File: src/rtl/alu_pipe.sv
// rtl/alu_pipe.sv - two-stage valid/ready ALU (add/sub/and/xor) with per-result flags and condition-code register
module alu_pipe #(
    parameter int WIDTH = 64
) (
    input  logic             clk,
    input  logic             rst,
    input  logic             in_valid,
    output logic             in_ready,
    input  logic [1:0]       ifun,
    input  logic [WIDTH-1:0] a,
    input  logic [WIDTH-1:0] b,
    input  logic             set_cc,
    output logic             out_valid,
    input  logic             out_ready,
    output logic [WIDTH-1:0] result,
    output logic [2:0]       flags,
    output logic [2:0]       cc
);

    logic             s1_valid_q;
    logic [WIDTH-1:0] s1_a_q;
    logic [WIDTH-1:0] s1_b_q;
    logic [1:0]       s1_fun_q;
    logic             s1_cc_q;

    logic             s2_valid_q;
    logic [WIDTH-1:0] result_q;
    logic [2:0]       flags_q;
    logic             s2_cc_q;
    logic [2:0]       cc_q;

    logic [WIDTH-1:0] result_d;
    logic             of_d;
    logic [2:0]       flags_d;

    logic out_fire;
    logic s1_adv;
    logic in_fire;

    assign out_fire = s2_valid_q & out_ready;
    assign s1_adv   = s1_valid_q & (~s2_valid_q | out_fire);
    assign in_ready = ~rst & (~s1_valid_q | s1_adv);
    assign in_fire  = in_valid & in_ready;

    // Outputs are forced to their reset values for the whole time rst is high,
    // not just after the reset edge.
    assign out_valid = s2_valid_q & ~rst;
    assign result    = rst ? '0 : result_q;
    assign flags     = rst ? 3'b000 : flags_q;
    assign cc        = rst ? 3'b100 : cc_q;

    always_comb begin
        result_d = '0;
        of_d     = 1'b0;
        case (s1_fun_q)
            2'd0: begin
                result_d = s1_a_q + s1_b_q;
                of_d     = (s1_a_q[WIDTH-1] == s1_b_q[WIDTH-1]) &&
                           (result_d[WIDTH-1] != s1_a_q[WIDTH-1]);
            end
            2'd1: begin
                result_d = s1_b_q - s1_a_q;
                of_d     = (s1_a_q[WIDTH-1] != s1_b_q[WIDTH-1]) &&
                           (result_d[WIDTH-1] != s1_b_q[WIDTH-1]);
            end
            2'd2:    result_d = s1_a_q & s1_b_q;
            default: result_d = s1_a_q ^ s1_b_q;
        endcase
        flags_d = {(result_d == '0), result_d[WIDTH-1], of_d};
    end

    always_ff @(posedge clk) begin
        if (rst) begin
            s1_valid_q <= 1'b0;
        end else if (in_fire) begin
            s1_valid_q <= 1'b1;
        end else if (s1_adv) begin
            s1_valid_q <= 1'b0;
        end
    end

    always_ff @(posedge clk) begin
        if (in_fire) begin
            s1_a_q   <= a;
            s1_b_q   <= b;
            s1_fun_q <= ifun;
            s1_cc_q  <= set_cc;
        end
    end

    always_ff @(posedge clk) begin
        if (rst) begin
            s2_valid_q <= 1'b0;
            result_q   <= '0;
            flags_q    <= 3'b000;
            s2_cc_q    <= 1'b0;
        end else if (s1_adv) begin
            s2_valid_q <= 1'b1;
            result_q   <= result_d;
            flags_q    <= flags_d;
            s2_cc_q    <= s1_cc_q;
        end else if (out_fire) begin
            s2_valid_q <= 1'b0;
        end
    end

    // Condition codes commit only when the result actually leaves the block.
    always_ff @(posedge clk) begin
        if (rst) begin
            cc_q <= 3'b100;
        end else if (out_fire && s2_cc_q) begin
            cc_q <= flags_q;
        end
    end

endmodule
File: config.mk
export PLATFORM = asap7
export DESIGN_NAME = alu_pipe
export DESIGN_NICKNAME = d
export VERILOG_FILES = /design/src/rtl/alu_pipe.sv
export SDC_FILE = /design/constraint.sdc
export NUM_CORES = 1
export LEC_CHECK = 0
export BUFFER_PORTS_ARGS = -buffer_cell BUFx4_ASAP7_75t_R
export CELL_PAD_IN_SITES_DETAIL_PLACEMENT = 0
export CELL_PAD_IN_SITES_GLOBAL_PLACEMENT = 1
export CORE_MARGIN = 1
export CORE_UTILIZATION = 52
export CORNER = TC
export DETAILED_ROUTE_END_ITERATION = 8
export HOLD_SLACK_MARGIN = 15.0
export PLACE_DENSITY = 0.87
export SLEW_MARGIN = 20
export SYNTH_ARGS = -nofsm -noshare
export SYNTH_HDL_FRONTEND = slang
export SYNTH_SLANG_ARGS = --single-unit
export TNS_END_PERCENT = 100
File: constraint.sdc
# times in ps, capacitances in fF
create_clock -name clk -period 1220 [get_ports clk]
set_input_delay 183 -clock clk [delete_from_list [all_inputs] [get_ports clk]]
set_output_delay 183 -clock clk [all_outputs]
set_load 5 [all_outputs]
Word level (Yosys, flattened, before mapping)
Index checks and enable logic that the tools add are counted.
Widths: inputs -> output; s select.
{"block": "classes", "add_sub_neg": 2, "eq_ne": 6, "n_mux": 9, "bitwise": 12, "n_reduce_logical": 7}
{"op": "$pmux 64 s3", "count": 1}
{"op": "$add 64x64->64", "count": 1}
{"op": "$and 64x64->64", "count": 1}
{"op": "$logic_not 64->1", "count": 1}
{"op": "$mux 64", "count": 1}
{"op": "$sub 64x64->64", "count": 1}
{"op": "$xor 64x64->64", "count": 1}
{"op": "$mux 3", "count": 2}
{"op": "$and 1x1->1", "count": 5}
{"op": "$mux 1", "count": 4}
{"op": "$reduce_bool 2->1", "count": 2}
{"op": "$logic_and 1x1->1", "count": 3}
{"op": "$ne 1x1->1", "count": 3}
{"op": "$not 1->1", "count": 3}
{"op": "$eq 2x1->1 const B", "count": 1}
{"op": "$eq 2x2->1 const B", "count": 1}
{"op": "$logic_not 2->1", "count": 1}
{"op": "$or 1x1->1", "count": 2}
{"op": "$pmux 1 s2", "count": 1}
{"op": "$eq 1x1->1", "count": 1}
{"block": "totals", "ff_bits": 204, "inputBits": 135, "out_inout_bits": 72, "word_cells": 46}

Logic depth before layout (Yosys ltp)
Gate-level depths: netlist of the first run.
{"block": "depth", "depth_word": 7, "depth_mapped": 17}

Worst setup path before layout of the first run
No wires, ideal clock.
{"block": "synth_path", "kind": "flip-flop to flip-flop", "from": "reg s1_b_q[1]", "to": "reg flags_q[2]", "setup_time_ps": 20.4, "arrival_time_ps": 627.5, "path_slack_ps": 572.0, "stages_incl_launch_ff": 17, "path_buffers": 0, "period_less_slack_ps": 648.0, "cell_sequence": "DFFHQNx1 -> INVx1 -> FAx1 -> OA211x2 -> OR5x1 -> AO21x1 -> AO21x1 -> AND2x2 -> XNOR2x2 -> AND3x1 -> OR4x1 -> AND5x2 -> AND5x2 -> AND5x1 -> AND4x1 -> AND4x1 -> AO32x2"}
{"block": "synth_via", "elab_chain_cells": 3, "elab_cells_between_ends": 6, "cone_classes": "add/sub (2); mux (1); bitwise (2); reduce/logical (1)"}
{"element": "from (decl)", "line_no": "22", "text": "logic [WIDTH-1:0] s1_b_q;"}
{"element": "from (signal assigned)", "line_no": "85", "text": "s1_b_q <= b;"}
{"element": "$sub 64x64->64 (tied with other cells)", "line_no": "62", "text": "result_d = s1_b_q - s1_a_q;"}
{"element": "$pmux 64 s3 *", "line_no": "55", "text": "case (s1_fun_q)"}
{"element": "$logic_not 64->1 *", "line_no": "69", "text": "flags_d = {(result_d == '0), result_d[WIDTH-1], of_d};"}
{"element": "to (signal assigned)", "line_no": "100", "text": "flags_q <= flags_d;"}
{"element": "to (decl)", "line_no": "28", "text": "logic [2:0] flags_q;"}
Every way passes the cells marked *; elsewhere a longest branch is shown, timed or not.
A chain may end at the register's enable or synchronous reset.

Final worst setup path of the first run
{"block": "layout_path", "from": "reg s1_fun_q[0]", "to": "reg flags_q[2]"}
{"block": "layout_via", "elab_chain_cells": 3, "elab_cells_between_ends": 5, "cone_classes": "eq/ne (2); mux (1); reduce/logical (2)"}
{"element": "from (decl)", "line_no": "23", "text": "logic [1:0] s1_fun_q;"}
{"element": "from (signal assigned)", "line_no": "86", "text": "s1_fun_q <= ifun;"}
{"element": "$eq 2x2->1 (tied with other cells)", "line_no": "55"}
{"element": "$pmux 64 s3 *", "line_no": "55"}
{"element": "$logic_not 64->1 *", "line_no": "69"}
Marks and branches as above.

==> results of run 1 <==
==> cell type report <==
cell class / count / share of cell area (%)
clock inverters: 1 / 0.03008
clock buffers: 23 / 1.659
repair buffers: 221 / 6.652
flip-flops and latches: 203 / 17.45
well taps: 184 / 1.581
multi-input cells: 2229 / 70.21
inverters: 186 / 2.415
==> synthesized netlist by cell type, types with 5 or more instances <==
library cell / count / area (sq um)
AND2x2: 189 / 16.53
AND3x1: 93 / 8.136
AND4x1: 72 / 7.348
AND5x1: 10 / 1.166
AO21x1: 308 / 26.94
AO21x2: 5 / 0.5103
AO221x1: 30 / 4.374
AO22x1: 31 / 4.068
AO31x2: 5 / 1.166
AO32x1: 41 / 4.782
AOI211x1: 36 / 6.299
AOI21x1: 59 / 6.882
AOI221x1: 10 / 2.041
AOI22x1: 8 / 1.166
BUFx2: 192 / 14.00
BUFx3: 23 / 2.012
BUFx6f: 8 / 1.166
DFFHQNx1: 203 / 59.19
INVx1: 185 / 8.092
MAJx2: 61 / 8.004
NAND2x1: 211 / 18.46
NAND3x1: 15 / 2.406
NOR2x1: 273 / 23.88
NOR3x1: 9 / 1.443
OA211x2: 151 / 17.61
OA21x2: 103 / 10.51
OA22x2: 14 / 2.041
OA31x2: 7 / 1.531
OAI21x1: 90 / 10.50
OAI22x1: 8 / 1.166
OR2x2: 113 / 9.885
OR3x1: 62 / 5.424
OR4x1: 29 / 2.960
XNOR2x1: 7 / 1.225
XNOR2x2: 86 / 13.79
XOR2x2: 62 / 9.944
==> critical path: stages (launching register included) <==
cell and delay, ps:
DFFHQNx2 127, BUFx3 85, NOR2x1 42, NAND2x1 18
AO21x1 20, OA211x2 29, AND4x1 31, AND5x1 43
AND5x1 45, AND4x1 32, AND5x1 42, AND4x1 30
AND5x1 43, AND4x1 31, AO32x2 28
==> cell families (layout without fill, tap and decap cells) <==
| family | count (synthesis) | count (layout) | synth area share [%] |
|---|---|---|---|
| buffers and inverters | 411 | 431 | 7.918 |
| adders and majority gates | 63 | 63 | 2.605 |
| DFF | 203 | 203 | 18.33 |
| and+or+nand+nor | 1084 | 1084 | 30.74 |
| xor gates and xnor gates | 158 | 158 | 7.891 |
| AOI/OAI and AO/OA | 924 | 924 | 32.52 |
==> path summary, 6_finish.rpt <==
| path | to | startpoint | cells past startpoint |
|---|---|---|---|
| min reg2reg | result_q[57] | result_q[57] | 1 |
| max | flags_q[2] | s1_fun_q[0] | 14 |
| max reg2reg | flags_q[2] | s1_fun_q[0] | 14 |
| min | result_q[57] | result_q[57] | 1 |
==> metrics by stage <==
step | utilization [%] | std cells
after global placement | 53.94 | 3023
after CTS | 54.87 | 3047
after global routing | 54.87 | 3047
final | 54.87 | 3047
after floorplan | - | 2843
after detailed placement | 53.94 | 3023
==> routing by layer <==
| layer | up-vias | routed length [um] | track usage (%) |
|---|---|---|---|
| M5 | 8 | 211 | 2.092 |
| M3 | 2454 | 4109 | 27.28 |
| M2 | 14644 | 3412 | 36.69 |
| M4 | 232 | 1402 | 4.058 |
| M7 | - | 0 | 0 |
| M6 | 0 | 20 | 0 |
| M1 | 10010 | - | - |
==> registers in the layout, indices dropped and copies added (netlist names) <==
register,cells
s2_cc_q,1
s1_valid_q,1
flags_q,3
cc_q,3
result_q,63
s2_valid_q,1
s1_fun_q,2
s1_b_q,64
s1_a_q,64
s1_cc_q,1
==> where the power goes <==
part,switching (mW),total (mW),internal (mW)
Combinational,0.372,0.684,0.312
Clock,0.0720,0.168,0.0959
Sequential,0.0620,0.294,0.232
==> flow_summary.yaml, run 1 <==
run_status:
  status: "completed"
die:
  io_pins: 207
  start_util_pct: 52.23
  die_y_um: 26.92
  core_sq_um: 618.4
  rows: 92
  dieArea_sq_um: 724.8
  die_w_um: 26.92
clock_network:
  cts-root-buf: "BUFx8"
  cts_setup_buffers: 0
  cts_tree: "done"
  cts.sinks: 203
  cts_buffers: 14
  cts-resized-gates: 0
  clock_path_buffers: 3
  clk_pin_slew_ps: 18
  cts_hold_buffers: 0
  clk-insertion-delay-late_ps: 85
  htreeDepth: 1
setup_path:
  cp-start-kind: "flop"
  worst_ep_required_time_ps: 1289
  crit_fanout: 52
  crit_type: "flop to flop"
  crit_arrival_ps: 778
  rrSetupSlack_ps: 511
  endpoint_kind: "flop"
timing:
  setup_violations: 0
  maxSlewViolCount: 0
  rsz0062_at_grt: "false"
  relSlewSlack_pct: 8.028
  hold_viol: 0
  setup_tns_ps: 0
  skew_ps: 7.214
  post-route-period-util_pct: 58.10
  max_freq_mhz: 1411
  worst_slack_ps: 511.2
  whs_ps: 61.38
  min_period_ps: 708.8
  tightest_slew_ps: 294.3
global_routing:
  grt_pass1_wl_mm: 13.34
  grt_pass1_vias: 23075
  grt_use_total_pct: 14.39
  overflow: 0
  grt_max_degree: 114
min_path:
  min_path_type: "flop to flop"
logic_synthesis:
  syn_inst: 2843
  synth-seq-cells: 203
  synthDistinctLibCells: 50
  ys_warn_count: 1
  synth_top_flop_cell: "DFFHQNx1"
  synth_seq_area_share_pct: 18.33
  synth_area_sq_um: 323.0
  synth_area_per_cell_sq_um: 0.1136
  syn-num-nets: 2980
  async_reset_ff_share_pct: 0
placed_design:
  place_area_sq_um: 333.6
  place_ws_ps: 505.3
  gp_congestion: 0.6679
  hpwl_mm: 7.263
  port_buffers: 206
drt:
  vias_per_cell: 8.975
  routed_wl_mm: 9.156
  route.detailed.drc: 0
  wl_per_cell_um: 3.005
  drtAntennaViolNets: 0
  vias: 27348
  drt_first_pass_iters: 5
  drtIter0Drc: 834
pwr:
  powerDensity_nw_per_um2: 3378
  p_leak_nw: 283.2
  vdd_drop_max_mv: 1.432
  power_mw: 1.146
finish:
  fin_area_sq_um: 339.3
  final_nets: 2992
  fill_cells: 3339
  mostFrequentLayoutCell: "AO21x1"
  layout_common_cells: "AO21x1, NOR2x1, NAND2x1"
  multi_input_area_sq_um: 238.2
  drive_above_1_share_pct: 37.30
  area_delta_synth_final_pct: 5.051
  antennaDiodeCount: 0
  ff_latch_area_sq_um: 59.22
flow_run:
  drv_cap: 0
No activity file was read; power rests on OpenSTA's default activity.
==> run 2: changes to the inputs <==
--- a/config.mk
+++ b/config.mk
@@ -9,11 +9,11 @@
 export CELL_PAD_IN_SITES_DETAIL_PLACEMENT = 0
 export CELL_PAD_IN_SITES_GLOBAL_PLACEMENT = 1
 export CORE_MARGIN = 1
-export CORE_UTILIZATION = 52
+export CORE_UTILIZATION = 48
 export CORNER = TC
 export DETAILED_ROUTE_END_ITERATION = 8
 export HOLD_SLACK_MARGIN = 15.0
-export PLACE_DENSITY = 0.87
+export PLACE_DENSITY = 0.82
 export SLEW_MARGIN = 20
 export SYNTH_ARGS = -nofsm -noshare
 export SYNTH_HDL_FRONTEND = slang
==> constraint.sdc (replaced) <==
# times in ps, capacitances in fF
create_clock -name clk -period 710 [get_ports clk]
set_input_delay 106.5 -clock clk [delete_from_list [all_inputs] [get_ports clk]]
set_output_delay 106.5 -clock clk [all_outputs]
set_load 5 [all_outputs]
==> flow_summary.yaml, run 2 (synthesis gave the netlist of run 1 again) <==
finish:
  final_nets: 3009
  drive_above_1_share_pct: 37.65
  reg_top3: "s1_a_q: 64 flops, s1_b_q: 64 flops, result_q: 63 flops"
  fin_util_pct: 51.70
  layout_common_cells: "AO21x1, NOR2x1, NAND2x1"
  multi_input_area_sq_um: 238.2
  antennaDiodeCount: 0
  mostFrequentLayoutCell: "AO21x1"
  ff_latch_area_sq_um: 59.22
  area_delta_synth_final_pct: 6.207
  fill_cells: 3563
global_routing:
  grt_pass1_wl_mm: 13.75
  overflow: 0
  grt_pass1_vias: 23349
  grt_use_total_pct: 13.77
  grt_max_degree: 113
pwr:
  power_frac_clock_pct: 13.9
  p_switching_mw: 0.8786
  power_mw: 1.964
  power.internal_mw: 1.085
  vdd_drop_max_mv: 2.017
  combPwrFrac_pct: 60.8
  powerDensity_nw_per_um2: 5726
  p_sw_share_pct: 44.73
  pwr-share-seq_pct: 25.3
  p_leak_nw: 286.5
die:
  core_sq_um: 663.5
  dieArea_sq_um: 780.6
  die_w_um: 27.94
  die_y_um: 27.94
  rows: 95
  start_util_pct: 48.68
  io_pins: 207
clock_network:
  clk_pin_slew_ps: 19
  cts-resized-gates: 0
  cts_tree: "done"
  cts_hold_buffers: 0
  cts.sinks: 203
  clock_path_buffers: 3
  clk-insertion-delay-late_ps: 88
  cts_setup_buffers: 0
  htreeDepth: 1
  cts_buffers: 14
  cts-root-buf: "BUFx8"
timing:
  setup_tns_ps: 0
  hold_viol: 0
  relSlewSlack_pct: 31.09
  tightest_slew_ps: 220.5
  post-route-period-util_pct: 94.86
  setup_violations: 0
  max_freq_mhz: 1485
  rsz0062_at_grt: "false"
  maxSlewViolCount: 0
  min_period_ps: 673.5
  skew_ps: 8.216
setup_path:
  cp-start-kind: "flop"
  crit_arrival_ps: 746
  worst_ep_required_time_ps: 782
  crit_type: "flop to flop"
  endpoint_kind: "flop"
  crit_fanout: 6
drt:
  routed_wl_mm: 9.451
  drtIter0Drc: 752
  vias: 27274
  drt_first_pass_iters: 6
  route.detailed.drc: 0
  wl_m3_mm: 4.225
  wirelength_m2_mm: 3.652
  dr_wl_m4_mm: 1.337
  vias_per_cell: 8.750
  wl_per_cell_um: 3.032
  drtAntennaViolNets: 0
placed_design:
  gp_congestion: 0.6586
  port_buffers: 206
  hpwl_mm: 7.498
flow_run:
  drv_cap: 0
run_status:
  status: "completed"
min_path:
  min_path_type: "input pin to flop"
run 2: changes by cell type in the layout (fill, tap and decap cells not counted):
cell       change
BUFx3         +12
BUFx6f         +1
INVx3          +1
CKINVDCx8      +1
BUFx10         +1
BUFx2          -1
BUFx24         +1
run 2: critical path: stages (launching register included):
cell      delay [ps]
DFFHQNx1          74
NOR2x1            29
FAx1              44
OA211x2           57
OR5x1             62
AO21x1            36
AO21x1            30
AND2x2            28
XNOR2x2           29
AND3x1            25
OR4x1             24
AND5x2            44
AND5x2            41
AND5x1            42
AND4x1            31
AND4x1            31
AO32x2            28
run 2: area by class of cell:
type                    count  share of cell area, %
clock inverters             3                 0.1445
well taps                 238                  2.023
inverters                 186                  2.389
repair buffers            238                  7.302
multi-input cells        2229                  69.45
clock buffers              20                  1.432
flip-flops and latches    203                  17.26
run 2: metrics by stage:
stage / worst slack (ps) / cells / hold WS (ps) / area (sq um)
after detailed placement: 43.78 / 3092 / 60.41 / 336.8
final: 36.49 / 3117 / 45.96 / 343.0
after floorplan: 62.04 / 2843 / 58.54 / 323.0
after global routing: 25.55 / 3117 / 41.48 / 343.0
after global placement: 52.67 / 3092 / 60.83 / 336.8
after CTS: 42.72 / 3115 / 42.95 / 342.2
run 2: final timing paths:
path	startpoint	endpoint	slack [ps]	cells past startpoint
max reg2reg	s1_b_q[0]	flags_q[2]	36	16
min reg2reg	result_q[18]	result_q[18]	61	1
min	ifun[1]	s1_fun_q[1]	46	2
max	s1_b_q[0]	flags_q[2]	36	16
run 2: power by group through the flow:
stage	Clock, mW	Combinational, mW	Sequential, mW
6_report	0.274	1.19	0.496
5_1_grt	0.287	1.23	0.502
3_3_place_gp	0	1.16	0.504
3_5_place_dp	0	1.17	0.506
4_1_cts	0.276	1.17	0.496
2_1_floorplan	0	1.08	0.427
run 2: layer usage:
| layer | vias to the layer above | share of wire (%) | track usage [%] |
|---|---|---|---|
| M7 | - | 0 | 0 |
| M4 | 218 | 14 | 4.630 |
| M1 | 10041 | - | - |
| M6 | 0 | 0.011 | 0 |
| M3 | 2179 | 45 | 25.84 |
| M5 | 4 | 2.5 | 2.259 |
| M2 | 14832 | 39 | 34.47 |
==> run 3: changes to the inputs <==
--- a/config.mk
+++ b/config.mk
@@ -14,6 +14,7 @@
 export DETAILED_ROUTE_END_ITERATION = 8
 export HOLD_SLACK_MARGIN = 15.0
 export PLACE_DENSITY = 0.82
+export REMOVE_ABC_BUFFERS = 1
 export SLEW_MARGIN = 20
 export SYNTH_ARGS = -nofsm -noshare
 export SYNTH_HDL_FRONTEND = slang
==> flow_summary.yaml, run 3 (synthesis gave the netlist of run 1 again) <==
timing:
  skew_ps: 8.344
  min_period_ps: 662.9
  setup_tns_ps: 0
  maxSlewViolCount: 0
  worst_slack_ps: 47.10
  hold_viol: 0
  rsz0062_at_grt: "false"
  post-route-period-util_pct: 93.37
  whs_ps: 45.53
  tightest_slew_ps: 264.5
  setup_violations: 0
  relSlewSlack_pct: 17.36
  max_freq_mhz: 1509
drt:
  drt_first_pass_iters: 4
  routed_wl_mm: 9.621
  vias_per_cell: 8.758
  drtIter0Drc: 794
  drtAntennaViolNets: 0
  vias: 27405
  route.detailed.drc: 0
  wl_per_cell_um: 3.075
setup_path:
  crit_type: "flop to flop"
  crit_arrival_ps: 738
  crit_fanout: 6
  endpoint_kind: "flop"
  cp-start-kind: "flop"
  worst_ep_required_time_ps: 785
clock_network:
  cts_setup_buffers: 0
  clk_pin_slew_ps: 16
  clock_path_buffers: 3
  cts-root-buf: "BUFx8"
  cts-resized-gates: 0
  cts.sinks: 203
  htreeDepth: 1
  clk-insertion-delay-late_ps: 89
  cts_buffers: 15
  cts_hold_buffers: 0
  cts_tree: "done"
run_status:
  status: "completed"
finish:
  fin_area_sq_um: 344.9
  reg_top3: "s1_a_q: 64 flops, s1_b_q: 64 flops, result_q: 63 flops"
  area_delta_synth_final_pct: 6.771
  mostFrequentLayoutCell: "AO21x1"
  layout_common_cells: "AO21x1, NOR2x1, NAND2x1"
  final_nets: 3019
  fin_util_pct: 51.98
  instances_no_fill: 3129
  antennaDiodeCount: 0
  drive_above_1_share_pct: 37.91
placed_design:
  dp.cells: 3103
  gp_congestion: 0.6754
  port_buffers: 206
  place_area_sq_um: 338.2
  hpwl_mm: 7.706
  place_ws_ps: 50.20
pwr:
  vdd_drop_max_mv: 2.431
  power_mw: 2.011
  powerDensity_nw_per_um2: 5830
  p_leak_nw: 289.0
min_path:
  min_path_type: "input pin to flop"
die:
  die_y_um: 27.94
  die_w_um: 27.94
  dieArea_sq_um: 780.6
  start_util_pct: 48.68
  rows: 95
  io_pins: 207
  core_sq_um: 663.5
flow_run:
  drv_cap: 0
global_routing:
  grt_pass1_wl_mm: 13.97
  grt_pass1_vias: 23590
  grt_max_degree: 113
  grt_use_total_pct: 14.08
  overflow: 0
==> run 3: layout make-up <==
type                       instances  area [sq um]
fill                            3575         318.6
multi-input combinational       2229         238.2
sequential                       203         59.22
timing repair buffer             247         25.66
inverter                         186         8.194
tap                              238         6.940
clock buffer                      20         5.730
clock inverter                     6        0.8894
==> run 3: worst max-delay path: stages, from the launching register on <==
cell      delay [ps]
DFFHQNx1          73
NOR2x1            29
FAx1              43
OA211x2           56
OR5x1             61
AO21x1            36
AO21x1            30
AND2x2            27
XNOR2x2           29
AND3x1            24
OR4x1             23
AND5x2            42
AND5x2            41
AND5x1            42
AND4x1            31
AND4x1            31
AO32x2            28
==> run 3: path summary, 6_finish.rpt <==
| path | from | endpoint | slack (ps) | cells after the start |
|---|---|---|---|---|
| min reg2reg | result_q[21] | result_q[21] | 61 | 1 |
| max reg2reg | s1_b_q[0] | flags_q[2] | 47 | 16 |
| max | s1_b_q[0] | flags_q[2] | 47 | 16 |
| min | a[42] | s1_a_q[42] | 46 | 2 |
==> run 3: metal layers <==
layer	vias to the layer above	global-route usage (%)	routed length, um	share of wire (%)
M3	2232	27.29	4381	46
M2	14896	34.10	3584	37
M5	0	2.643	289	3.0
M6	0	0	0	0
M7	-	0	0	0
M4	213	4.527	1365	14
M1	10064	-	-	-
==> run 3: where the power goes <==
| part | total [mW] | switching, mW | internal, mW |
|---|---|---|---|
| sequential | 0.496 | 0.0973 | 0.398 |
| combinational | 1.20 | 0.656 | 0.543 |
| clock | 0.316 | 0.138 | 0.177 |
| total | 2.01 | 0.891 | 1.12 |
